==> config.mk <==
export PLATFORM = ihp-sg13g2
export DESIGN_NAME = dram_cmd_sched
export DESIGN_NICKNAME = d
export VERILOG_FILES = /design/src/rtl/mc_pkg.sv /design/src/rtl/dimm_timer.sv /design/src/rtl/dram_cmd_sched.sv
export SDC_FILE = /design/constraint.sdc
export NUM_CORES = 1
export LEC_CHECK = 0
export ABC_CLOCK_PERIOD_IN_PS = 3600
export BUFFER_PORTS_ARGS = -buffer_cell sg13g2_buf_4
export CORE_ASPECT_RATIO = 0.8
export CORE_MARGIN = 30
export CORE_UTILIZATION = 33
export DETAILED_ROUTE_END_ITERATION = 12
export RECOVER_POWER = 50
export SYNTH_ARGS = -nofsm -noshare
export SYNTH_HDL_FRONTEND = slang
export SYNTH_HIERARCHICAL = 1
export SYNTH_SLANG_ARGS = --single-unit
==> constraint.sdc <==
create_clock -name clk -period 3.6 [get_ports clk]
set_input_delay 0.36 -clock clk [delete_from_list [all_inputs] [get_ports clk]]
set_output_delay 0.36 -clock clk [all_outputs]
set_load 0.02 [all_outputs]
==> src/rtl/mc_pkg.sv <==
// Shared types for the DRAM command path: request ops, DIMM commands, address field map, timing defaults.
// Latency: n/a (types, constants and a pure decode function only).
// Backpressure: n/a.
package mc_pkg;

    typedef enum logic [1:0] {
        OP_READ   = 2'd0,
        OP_WRITE  = 2'd1,
        OP_IFETCH = 2'd2,
        OP_RSVD   = 2'd3
    } op_t;

    typedef enum logic [2:0] {
        CMD_NOP = 3'd0,
        CMD_ACT = 3'd1,
        CMD_RD  = 3'd2,
        CMD_WR  = 3'd3,
        CMD_PRE = 3'd4
    } cmd_t;

    // Physical address map (33-bit address, byte offset addr[1:0] is dropped).
    localparam int ADDR_W   = 33;
    localparam int ROW_W    = 16;
    localparam int COL_W    = 10;
    localparam int BA_W     = 2;
    localparam int BG_W     = 3;
    localparam int ROW_LSB  = 17;
    localparam int COLH_LSB = 11;
    localparam int COLH_W   = 6;
    localparam int COLL_LSB = 2;
    localparam int COLL_W   = 4;
    localparam int BA_LSB   = 9;
    localparam int BG_LSB   = 6;

    // Timing defaults, in DIMM cycles (one DIMM cycle = two clk cycles).
    localparam int T_RCD_DEF   = 39;
    localparam int T_CL_DEF    = 40;
    localparam int T_CWL_DEF   = 38;
    localparam int T_BURST_DEF = 8;
    localparam int T_RP_DEF    = 39;

    typedef struct packed {
        logic [BG_W-1:0]  bg;
        logic [BA_W-1:0]  ba;
        logic [ROW_W-1:0] row;
        logic [COL_W-1:0] col;
    } dram_addr_t;

    // Column is split in the address: high part above the bank bits, low part below the bank group.
    function automatic dram_addr_t decode_addr(input logic [ADDR_W-1:COLL_LSB] a);
        dram_addr_t d;
        d.row = a[ROW_LSB +: ROW_W];
        d.col = {a[COLH_LSB +: COLH_W], a[COLL_LSB +: COLL_W]};
        d.ba  = a[BA_LSB +: BA_W];
        d.bg  = a[BG_LSB +: BG_W];
        return d;
    endfunction

    // Counter width able to hold the longest load value without wrapping.
    function automatic int timer_width(input int rcd, input int cl, input int cwl,
                                       input int burst, input int rp);
        int m;
        m = ((cl > cwl) ? cl : cwl) + burst;
        if (rcd > m) m = rcd;
        if (rp > m) m = rp;
        return $clog2(m + 1);
    endfunction

endpackage

==> src/rtl/dimm_timer.sv <==
// Loadable down-counter that only counts on DIMM ticks; zero flag reflects the current count.
// Latency: load visible on zero the clk after load; one decrement per tick, saturating at 0.
// Backpressure: none; load takes priority over counting.
// Ports: clk/rst, tick (count enable), load/load_val (synchronous reload), zero (count==0).
module dimm_timer #(
    parameter int W = 6
) (
    input  logic         clk,
    input  logic         rst,
    input  logic         tick,
    input  logic         load,
    input  logic [W-1:0] load_val,
    output logic         zero
);

    logic [W-1:0] cnt;

    always_ff @(posedge clk or posedge rst) begin
        if (rst) begin
            cnt <= '0;
        end else if (load) begin
            cnt <= load_val;
        end else if (tick && (cnt != '0)) begin
            cnt <= cnt - W'(1);
        end
    end

    assign zero = (cnt == '0);

endmodule

==> src/rtl/dram_cmd_sched.sv <==
// Closed-page DRAM command scheduler: one request -> ACT, RD|WR, PRE on DIMM ticks (every 2nd clk).
// Latency: ACT on the first tick after acceptance; RD/WR T_RCD ticks later; PRE T_CL|T_CWL+T_BURST after.
// Backpressure: req_ready only in IDLE; one request outstanding, entries wait upstream otherwise.
// Ports: req_valid/req_ready/req_op/req_addr (request in), cmd_valid/cmd/cmd_bg/ba/row/col (DIMM
//        command out, fields hold between strobes), busy (any state other than IDLE).
module dram_cmd_sched
    import mc_pkg::*;
#(
    parameter int T_RCD   = T_RCD_DEF,
    parameter int T_CL    = T_CL_DEF,
    parameter int T_CWL   = T_CWL_DEF,
    parameter int T_BURST = T_BURST_DEF,
    parameter int T_RP    = T_RP_DEF
) (
    input  logic              clk,
    input  logic              rst,
    input  logic              req_valid,
    output logic              req_ready,
    input  logic [1:0]        req_op,
    input  logic [ADDR_W-1:0] req_addr,
    output logic              cmd_valid,
    output cmd_t              cmd,
    output logic [BG_W-1:0]   cmd_bg,
    output logic [BA_W-1:0]   cmd_ba,
    output logic [ROW_W-1:0]  cmd_row,
    output logic [COL_W-1:0]  cmd_col,
    output logic              busy
);

    typedef enum logic [2:0] {
        S_IDLE,
        S_ACT,
        S_WAIT_RCD,
        S_RDWR,
        S_WAIT_DATA,
        S_PRE,
        S_WAIT_RP
    } state_t;

    localparam int TW = timer_width(T_RCD, T_CL, T_CWL, T_BURST, T_RP);

    // Waits load N-1: the counter reaches zero on the (N-1)th tick, the FSM leaves the wait state
    // on the following off-tick edge, and the next command lands on the Nth tick.
    localparam logic [TW-1:0] LD_RCD = TW'(T_RCD - 1);
    localparam logic [TW-1:0] LD_RD  = TW'(T_CL + T_BURST - 1);
    localparam logic [TW-1:0] LD_WR  = TW'(T_CWL + T_BURST - 1);
    localparam logic [TW-1:0] LD_RP  = TW'(T_RP - 1);

    state_t     state, state_nxt;
    logic       phase;
    logic       started;
    logic       tick;
    logic       accept;
    logic       req_wr;
    dram_addr_t fld;

    logic          fire;
    cmd_t          cmd_nxt;
    logic          tmr_load;
    logic [TW-1:0] tmr_val;
    logic          tmr_zero;

    logic unused_addr_bits;
    assign unused_addr_bits = ^req_addr[COLL_LSB-1:0];

    // Phase 0 is a tick, so the first edge after reset release is a tick edge.
    assign tick = ~phase;

    // started keeps req_ready low until the first edge after reset release.
    assign req_ready = started && (state == S_IDLE);
    assign busy      = (state != S_IDLE);
    assign accept    = req_valid && req_ready;

    dimm_timer #(
        .W(TW)
    ) u_timer (
        .clk      (clk),
        .rst      (rst),
        .tick     (tick),
        .load     (tmr_load),
        .load_val (tmr_val),
        .zero     (tmr_zero)
    );

    always_ff @(posedge clk or posedge rst) begin
        if (rst) begin
            state <= S_IDLE;
        end else begin
            state <= state_nxt;
        end
    end

    always_comb begin
        state_nxt = state;
        fire      = 1'b0;
        cmd_nxt   = CMD_NOP;
        tmr_load  = 1'b0;
        tmr_val   = '0;
        case (state)
            S_IDLE: begin
                if (accept) state_nxt = S_ACT;
            end
            S_ACT: begin
                if (tick) begin
                    fire      = 1'b1;
                    cmd_nxt   = CMD_ACT;
                    tmr_load  = 1'b1;
                    tmr_val   = LD_RCD;
                    state_nxt = S_WAIT_RCD;
                end
            end
            S_WAIT_RCD: begin
                if (tmr_zero) state_nxt = S_RDWR;
            end
            S_RDWR: begin
                if (tick) begin
                    fire      = 1'b1;
                    cmd_nxt   = req_wr ? CMD_WR : CMD_RD;
                    tmr_load  = 1'b1;
                    tmr_val   = req_wr ? LD_WR : LD_RD;
                    state_nxt = S_WAIT_DATA;
                end
            end
            S_WAIT_DATA: begin
                if (tmr_zero) state_nxt = S_PRE;
            end
            S_PRE: begin
                if (tick) begin
                    fire      = 1'b1;
                    cmd_nxt   = CMD_PRE;
                    tmr_load  = 1'b1;
                    tmr_val   = LD_RP;
                    state_nxt = S_WAIT_RP;
                end
            end
            S_WAIT_RP: begin
                if (tmr_zero) state_nxt = S_IDLE;
            end
            default: state_nxt = S_IDLE;
        endcase
    end

    always_ff @(posedge clk or posedge rst) begin
        if (rst) begin
            phase     <= 1'b0;
            started   <= 1'b0;
            req_wr    <= 1'b0;
            fld       <= '0;
            cmd_valid <= 1'b0;
            cmd       <= CMD_NOP;
            cmd_bg    <= '0;
            cmd_ba    <= '0;
            cmd_row   <= '0;
            cmd_col   <= '0;
        end else begin
            phase     <= ~phase;
            started   <= 1'b1;
            cmd_valid <= fire;
            cmd       <= cmd_nxt;
            if (accept) begin
                // Op 3 is not a write, so it falls into the read path with ops 0 and 2.
                req_wr <= (req_op == OP_WRITE);
                fld    <= decode_addr(req_addr[ADDR_W-1:COLL_LSB]);
            end
            // Only the fields a command carries are refreshed; the rest hold their last value.
            if (fire) begin
                cmd_bg <= fld.bg;
                cmd_ba <= fld.ba;
                case (cmd_nxt)
                    CMD_ACT:        cmd_row <= fld.row;
                    CMD_RD, CMD_WR: cmd_col <= fld.col;
                    default: ;
                endcase
            end
        end
    end

endmodule

Yosys cells after proc, flatten, opt, wreduce, memory -nomap -nowiden
Cells that the tools add are included.
{"block": "totals", "reg_bits": 78, "inputBits": 38, "output_inout_bits": 37, "elab_cells": 69}
{"block": "classes", "add_sub_neg": 1, "n_eq_ne": 17, "muxes": 21, "bitwise": 1, "n_reduce_logical": 14}
{"operator": "2-to-1 mux 3 bit", "count": 8}
{"operator": "2-to-1 mux 6 bit", "count": 4}
{"operator": "one-hot mux 3 bit (7 select lines)", "count": 1}
{"operator": "inequality test 2 bit (second input constant)", "count": 7}
{"operator": "equality test 3 x 2 -> 1 bit (second input constant)", "count": 4}
{"operator": "one-hot mux 6 bit (2 select lines)", "count": 1}
{"operator": "equality test 3 bit (second input constant)", "count": 3}
{"operator": "one-hot mux 3 bit (3 select lines)", "count": 1}
{"operator": "AND reduction 7 bit", "count": 1}
{"operator": "equality test 3 x 1 -> 1 bit (second input constant)", "count": 2}
{"operator": "logical NOT 6 bit", "count": 1}
{"operator": "nonzero test 6 bit", "count": 1}
{"operator": "subtractor 6 x 1 -> 6 bit (second input constant)", "count": 1}
{"operator": "2-to-1 mux 1 bit", "count": 4}
{"operator": "2-to-1 mux 2 bit", "count": 2}
{"operator": "AND reduction 2 bit", "count": 2}
{"operator": "OR reduction 2 bit", "count": 2}
{"operator": "logical AND 1 bit", "count": 3}
{"operator": "logical NOT 3 bit", "count": 1}
{"operator": "nonzero test 3 bit", "count": 1}
{"operator": "OR reduction 3 bit", "count": 1}
{"operator": "equality test 2 x 1 -> 1 bit (second input constant)", "count": 1}
{"operator": "nonzero test 2 bit", "count": 1}
{"operator": "inverter 1 bit", "count": 1}

Logic depth before layout (Yosys ltp)
Gate-level depths: netlist of the first run.
{"block": "depth", "ltp_word": 6, "depth_mapped": 7, "mapped_depth_nobuf": 6}

Hierarchy
The synthesis of the first run kept the hierarchy.
{"mod": "dram_cmd_sched", "instances": 1, "cells_each": 181, "area_each_um2": 5129.3, "seq_area_each_um2": 3527.2}
{"mod": "dimm_timer", "instances": 1, "cells_each": 41, "area_each_um2": 631.3, "seq_area_each_um2": 293.9}

Worst setup path after synthesis of the first run
No wires, ideal clock.
{"block": "synth_path", "path_type": "register to register", "startpoint": "register state[0]", "endpoint": "register u_timer.cnt[3]", "setup_time_ns": 0.122, "arrival_time_ns": 0.948, "required_ns": 3.478, "slack_ns": 2.530, "path_stages_with_launch": 7, "n_path_buf": 2, "synth_period_minus_slack_ns": 1.070, "cell_sequence": "dfrbpq_1 -> nand2b_1 -> a21o_1 -> buf_1 -> inv_1 -> buf_1 -> mux2_1"}
{"block": "synth_via", "elab_chain_cells": 4, "elab_cells_between_ends": 9, "cone_classes": "3 x eq/ne; 3 x mux; 3 x reduce/logical"}
{"item": "start: declaration", "line_no": "dram_cmd_sched.sv:49", "rtl": "state_t state, state_nxt;"}
{"item": "start signal: assignment", "line_no": "dram_cmd_sched.sv:89", "rtl": "state <= state_nxt;"}
{"item": "equality test 3 bit (tied with other cells)"}
{"item": "OR reduction 3 bit (no source line) (*)"}
{"item": "2-to-1 mux 1 bit (*)"}
{"item": "via fire", "line_no": "dram_cmd_sched.sv:57", "rtl": "logic fire;"}
{"item": "2-to-1 mux 6 bit or nonzero test 2 bit (tied branches)"}
{"item": "end signal: assignment", "line_no": "dimm_timer.sv:22", "rtl": "cnt <= load_val;"}
{"item": "end signal: assignment", "line_no": "dimm_timer.sv:24", "rtl": "cnt <= cnt - W'(1);"}
{"item": "end: declaration", "line_no": "dimm_timer.sv:16", "rtl": "logic [W-1:0] cnt;"}
The timed path passes the listed nets; every way through them passes the cells marked *.
A chain may end at the register's enable or synchronous reset.

Worst setup path after layout of the first run
{"block": "layout_path", "startpoint": "register state[2]", "endpoint": "register fld[23] (netlist bit)"}
{"block": "layout_via", "elab_chain_cells": 3}
{"item": "logical NOT 3 bit", "line_no": "dram_cmd_sched.sv:70", "rtl": "assign req_ready = started && (state == S_IDLE);"}
{"item": "logical AND 1 bit", "line_no": "dram_cmd_sched.sv:70"}
{"item": "logical AND 1 bit", "line_no": "dram_cmd_sched.sv:72", "rtl": "assign accept = req_valid && req_ready;"}
{"item": "end signal: assignment", "line_no": "dram_cmd_sched.sv:163", "rtl": "fld <= decode_addr(req_addr[ADDR_W-1:COLL_LSB]);"}
{"item": "end: declaration", "line_no": "dram_cmd_sched.sv:55", "rtl": "dram_addr_t fld;"}
No other way between the ends.

==> impl_results.md, run 1 <==
* Die width at 208 um
* Int Pwr at 1930 uW
* Metal4 GRT Util at 0
* Worst Skew at 0.0128 ns
* Area after DPL at 6800 um^2
* CTS tree: done
* Post-DP HPWL at 8210 um
* Total track usage at 0.0399
* CP endpoint kind: flop
* Placer Congestion at 0.526
* Prevailing post-synth register cell: dfrbpq_1
* First-pass GRT wire length at 15900 um
* Drt initial violations at 72
* Clk network pwr share at 0.415
* I/O pin cnt at 75
* Slew Limit Fails at 0
* Most frequent cell on the critical path: buf_1
* Cell taking the most area after synthesis: dfrbpq_1
* Yosys reg bits at 78
* Port Buf Inserts at 72
* CP Data Required Time at 3.77 ns
* RSZ-0062 raised after global routing: no
* Initial antenna violation count at 0
* Critical Path AT at 1.67 ns
* Area share of the largest cell type after synthesis at 0.663
* Number of hold buffers added after CTS at 0
* WL final at 10500 um
* Net Sw Power at 328 uW
* Root Driver: buf_8
* Endpoints failing setup at 0
* Buf/Inv on CP at 2
* Multiplexer share of the synthesized area at 0.205
* Yosys warnings at 4
* Die Area at 37000 um^2
* Synthesized Nets at 260
* WL/cell at 32.5 um
* Metal3 Track Usage GR at 0.0741
* Antenna-violating nets left at 0
* Seq pwr share at 0.543
* Fin nets at 361
* H-tree depth at 4
* Number of tapcells at 0
* Top-count cell post-synth: dfrbpq_1
* List of most frequent post-synthesis cells: dfrbpq_1, mux2_1, inv_1
* Max cap viols at 0
* Fmax at 0.667 GHz
* Setup Fix Bufs, Post-CTS at 0
* XOR/XNOR Fraction of Synth Area at 0
* Max FO, Critical Path at 8
* Worst skew pair latency at 0.30 ns
* Critical Path Max Stage Delay at 0.29 ns
* DRC violations left at 0
* Main area contributors after synthesis: dfrbpq_1, mux2_1, inv_1, buf_8, o21ai_1
* CTS buffer count at 17
* CP delay by family, top: buffers and inverters
* Kind of critical path: flop to flop
* Sw frac at 0.146
* Simple-gate area share of the yosys netlist at 0.0551
* Post-synthesis compound-gate area fraction at 0.0334
* Pleak at 0.678 uW
* Sink Count at 78
* Netlist Area Pre-Place at 5760 um^2
* Vias per Instance at 5.91
* Worst vdd ir at 4.88 mV
* Period Utilization, post-route at 0.416
* Post-Route Setup TNS at 0 ns
* Hold Path Class: input pin to flop
* Initial Util at 0.334
* Largest net degree at the start of global routing at 17
* Slew at the pin with the worst max-slew slack at 0.384 ns
* Area Overhead vs Synth at 27.4%
* Pwr dens at 307 nW/um^2
* Max-fanout violation count at 1
* Rows at 31
* CTS clk-pin slew, worst paths at 0.03 ns
* Register area share after synthesis at 0.663
* Library cells used by synthesis at 28
* Final Hold Viols at 0
* Largest family of logic cells by synthesized area: multiplexers
* Post-CTS resize count at 0
* # diodes at 0
* Most used routing layer: Metal2
* Logic pwr share at 0.042
* Max stage delay cell, worst path: nand3_1
* Startpoint Class: flop
* Vias in the first global route at 2189
* Design Area, Final at 7340 um^2
* Outcome: complete, but fails checks
* Core Util, Final at 0.425
* Tmin final at 1.50 ns
* Routed vias at 1908
* Clock buffer depth at 2
* Share of cells above drive strength 1 at 0.195
* Core Region at 17300 um^2
* Slew headroom at 0.847
* Syn_area_per_cell at 25.9 um^2
* Die Y at 178 um
* Worst path cell trace: nor3_1 > nand3_1 > buf_1 > buf_1 > mux2_1
* Total grt overflow at 0
* Failing checks: max-fanout violations
* Synth Instances at 222
* 1st-pass router iterations at 4
* Metal2 Use GR at 0.0865
[cells by family (layout without fill, tap and decap cells)]
family                 after synthesis  after routing
and+or+nand+nor                     33             33
DFF                                 78             78
other                                2              2
muxes                               65             65
AOI/OAI and AO/OA                   19             19
buffers and inverters               25            126
[layout make-up]
cell class	instances	area, um^2
fillers	1002	9930
flip-flops and latches	78	3820
multi-input cells	117	1680
repair buffers	93	987
clock buffers	17	749
inverters	14	76.2
tie cells	2	14.5
clock inverters	2	10.9
[routing by layer]
layer,share of wire,routed length [um],up-vias
Metal1,-,-,1028
Metal2,0.49,5140,875
Metal3,0.51,5320,5
Metal4,0.0022,23,0
Metal5,0,0,-
[through the flow]
stage / total power, uW / cells / setup WS [ns] / hold WS [ns]
final: 2260 / 323 / 2.10 / 0.254
after CTS: 2280 / 323 / 2.13 / 0.237
after global routing: 2310 / 323 / 1.94 / 0.219
after detailed placement: 1330 / 304 / 2.10 / 0.305
after floorplan: 1290 / 222 / 1.78 / 0.289
after global placement: 1330 / 304 / 2.11 / 0.303
[cells in the final DEF, fill, tap and decap left out, types with 3 or more instances in the layout]
cell,netlist,layout
a22oi_1,4,4
buf_16,0,16
buf_4,4,42
mux2_1,65,65
nor2_1,5,5
a21oi_1,5,5
dfrbpq_1,78,78
nor3_1,2,3
nand2_1,8,8
nand2b_1,4,4
buf_1,3,50
o21ai_1,7,7
inv_1,14,16
[final timing paths]
kind | startpoint | end | slack [ns] | cells past startpoint
min | req_addr[15] | fld[8]$_DFFE_PP0P_ | 0.25 | 2
max | state[2]$_DFFE_PP0P_ | fld[23]$_DFFE_PP0P_ | 2.10 | 5
max in group asynchronous | rst | cmd_row[5]$_DFFE_PP0P_ | 2.36 | 5
min in group asynchronous | rst | fld[0]$_DFFE_PP0P_ | 0.53 | 2
min reg2reg | fld[19]$_DFFE_PP0P_ | cmd_row[9]$_DFFE_PP0P_ | 0.31 | 1
max reg2reg | state[2]$_DFFE_PP0P_ | fld[23]$_DFFE_PP0P_ | 2.10 | 5
[registers in the layout, summed over array words and instances, names as in the netlist]
register and flops:
fld 31, req_wr 1, cmd_col 10, cmd 3
cmd_valid 1, u_timer/cnt 6, phase 1, cmd_row 16
cmd_ba 2, cmd_bg 3, started 1, state 3
[worst register-to-register path: stages, from the launching register on]
cell      delay, ns
dfrbpq_1       0.23
nor3_1         0.18
nand3_1        0.29
buf_1          0.26
buf_1          0.24
mux2_1         0.19
[power by group through the flow]
stage | logic (uW) | clock network [uW] | registers [uW]
after floorplan | 58.7 | 0 | 1230
after global placement | 97.4 | 0 | 1230
after detailed placement | 99.0 | 0 | 1230
after CTS | 99.8 | 952 | 1220
after global routing | 105 | 981 | 1230
final | 95.1 | 937 | 1220
(Power assumes the default switching activity.)
==> run 2: changes to the inputs <==
Settings changed: ABC_CLOCK_PERIOD_IN_PS 3600 to 1300.
Clock period 3.6 ns to 1.3 ns, I/O delays scaled along.
==> run 2 against run 1 <==
  * The flow still finishes with violations (max-fanout violations)
  * Total power rose to 2.8 times the previous value
  * Sequential cell count unchanged
  * Worst setup slack worse by 1.9 ns
  * Final area up 3.3%
  * Die area unchanged
  * Sequential share of layout area down 1.7 points
  * Critical path depth up 1
  * Worst hold slack worse by 0.23 ns
  * Register-to-register slack worse by 1.9 ns
  * Largest cell class unchanged
==> impl_results.md, run 2 (synthesis gave the netlist of run 1 again) <==
* Max-fanout violation count at 1
* Sink Count at 78
* CP endpoint kind: flop
* DR WL Metal3 at 5100 um
* WL Metal2 at 5070 um
* Total grt overflow at 0
* Slew at the pin with the worst max-slew slack at 0.230 ns
* Largest net degree at the start of global routing at 17
* Initial antenna violation count at 0
* Most frequent cells in the layout: dfrbpq_1, mux2_1, buf_4
* Worst Skew at 0.0152 ns
* Port Buf Inserts at 72
* Post-DP HPWL at 8000 um
* Share of cells above drive strength 1 at 0.247
* Vias per Instance at 5.83
* Post-Route Setup TNS at 0 ns
* Fmax at 0.883 GHz
* Endpoints failing setup at 0
* Fin nets at 370
* WL/cell at 30.7 um
* Area Overhead vs Synth at 31.6%
* Top flop regs: fld (31), cmd_row (16), cmd_col (10)
* First-pass GRT wire length at 15200 um
* Die Y at 178 um
* Pleak at 0.671 uW
* 1st-pass router iterations at 4
* Area after DPL at 6860 um^2
* # fillers at 980
* Die width at 208 um
* Max reg flops at 31
* RSZ-0062 raised after global routing: no
* Pwr dens at 827 nW/um^2
* CP Data Required Time at 1.46 ns
* Antenna-violating nets left at 0
* Core Region at 17300 um^2
* Placer Congestion at 0.518
* WL final at 10200 um
* # diodes at 0
* Outcome: complete, but fails checks
* Worst vdd ir at 11.0 mV
* Final WS setup at 0.168 ns
* Worst skew pair latency at 0.29 ns
* Top reg by flops: fld
* DRC violations left at 0
* Kind of critical path: flop to flop
* Slew headroom at 0.908
* Die Area at 37000 um^2
* Max FO, Critical Path at 8
* Commonest non-fill, non-tap cell in the layout: dfrbpq_1
* Startpoint Class: flop
* Max cap viols at 0
* Final Hold Viols at 0
* CTS clk-pin slew, worst paths at 0.03 ns
* Post-CTS resize count at 0
* Design Area, Final at 7580 um^2
* Drt initial violations at 45
* Slew Limit Fails at 0
* CTS buffer count at 17
* Failing checks: max-fanout violations
* Period Utilization, post-route at 0.871
* Hold Path Class: input pin to flop
* Rows at 31
* Tmin final at 1.13 ns
* Critical Path AT at 1.29 ns
* Clock buffer depth at 2
* Initial Util at 0.334
* Number of tapcells at 0
* I/O pin cnt at 75
* H-tree depth at 4
* Root Driver: buf_8
* Vias in the first global route at 2167
* Routed vias at 1934
* CTS tree: done
* Routed wl Metal4 at 36 um
* Total track usage at 0.0376
* Dpl ws at 0.187 ns
[run 2: final timing paths]
| kind | slack, ns | start | cells after the start | to |
|---|---|---|---|---|
| max | 0.17 | state[0]$_DFFE_PP0P_ | 6 | u_timer/cnt[0]$_DFFE_PP0P_ |
| min | 0.03 | req_addr[27] | 2 | fld[20]$_DFFE_PP0P_ |
| max reg2reg | 0.17 | state[0]$_DFFE_PP0P_ | 6 | u_timer/cnt[0]$_DFFE_PP0P_ |
| min reg2reg | 0.31 | fld[29]$_DFFE_PP0P_ | 1 | cmd_bg[1]$_DFFE_PP0P_ |
| max in group asynchronous | 0.45 | rst | 4 | phase$_DFF_PP0_ |
| min in group asynchronous | 0.32 | rst | 2 | u_timer/cnt[3]$_DFFE_PP0P_ |
[run 2: routing by layer]
metal / track usage / share of wire / up-vias
Metal5: 0 / 0 / -
Metal4: 0 / 0.0035 / 0
Metal3: 0.0686 / 0.50 / 5
Metal2: 0.0831 / 0.50 / 879
Metal1: - / - / 1050
[run 2: final cells by class]
type | instances | area (um^2) | share of cell area
Tie cell | 2 | 14.5 | 0.00191
Timing Repair Buffer | 102 | 1220 | 0.161
Sequential cell | 78 | 3820 | 0.504
Clock buffer | 17 | 749 | 0.0988
Inverter | 14 | 76.2 | 0.0101
Multi-Input combinational cell | 117 | 1690 | 0.223
Clock inverter | 2 | 10.9 | 0.00144
[run 2: critical path, stage by stage (launching register included)]
cell,delay (ns)
dfrbpq_1,0.24
nor2b_2,0.18
nand3_1,0.12
buf_1,0.21
inv_1,0.11
inv_1,0.05
a22oi_1,0.08
[run 2: report_power, final]
group	internal, uW	switching (uW)
clock	1840	764
sequential	3350	42.5
combinational	160	117
total	5350	923
[run 2: through the flow]
step           instances   util  hold WS, ns  total power (uW)
6_report             332  0.439       0.0283              6270
5_1_grt              332  0.439      0.00269              6430
4_1_cts              326  0.441      0.00323              6320
3_5_place_dp         307  0.397        0.307              3700
3_3_place_gp         307  0.397        0.301              3690
2_1_floorplan        222      -        0.261              3580
[run 2: timing repair]
item                       in CTS  in global routing
hold buffers                    0                  6
setup buffers                   0                  0
setup endpoints to repair       0                  0
hold endpoints to repair        0                  6
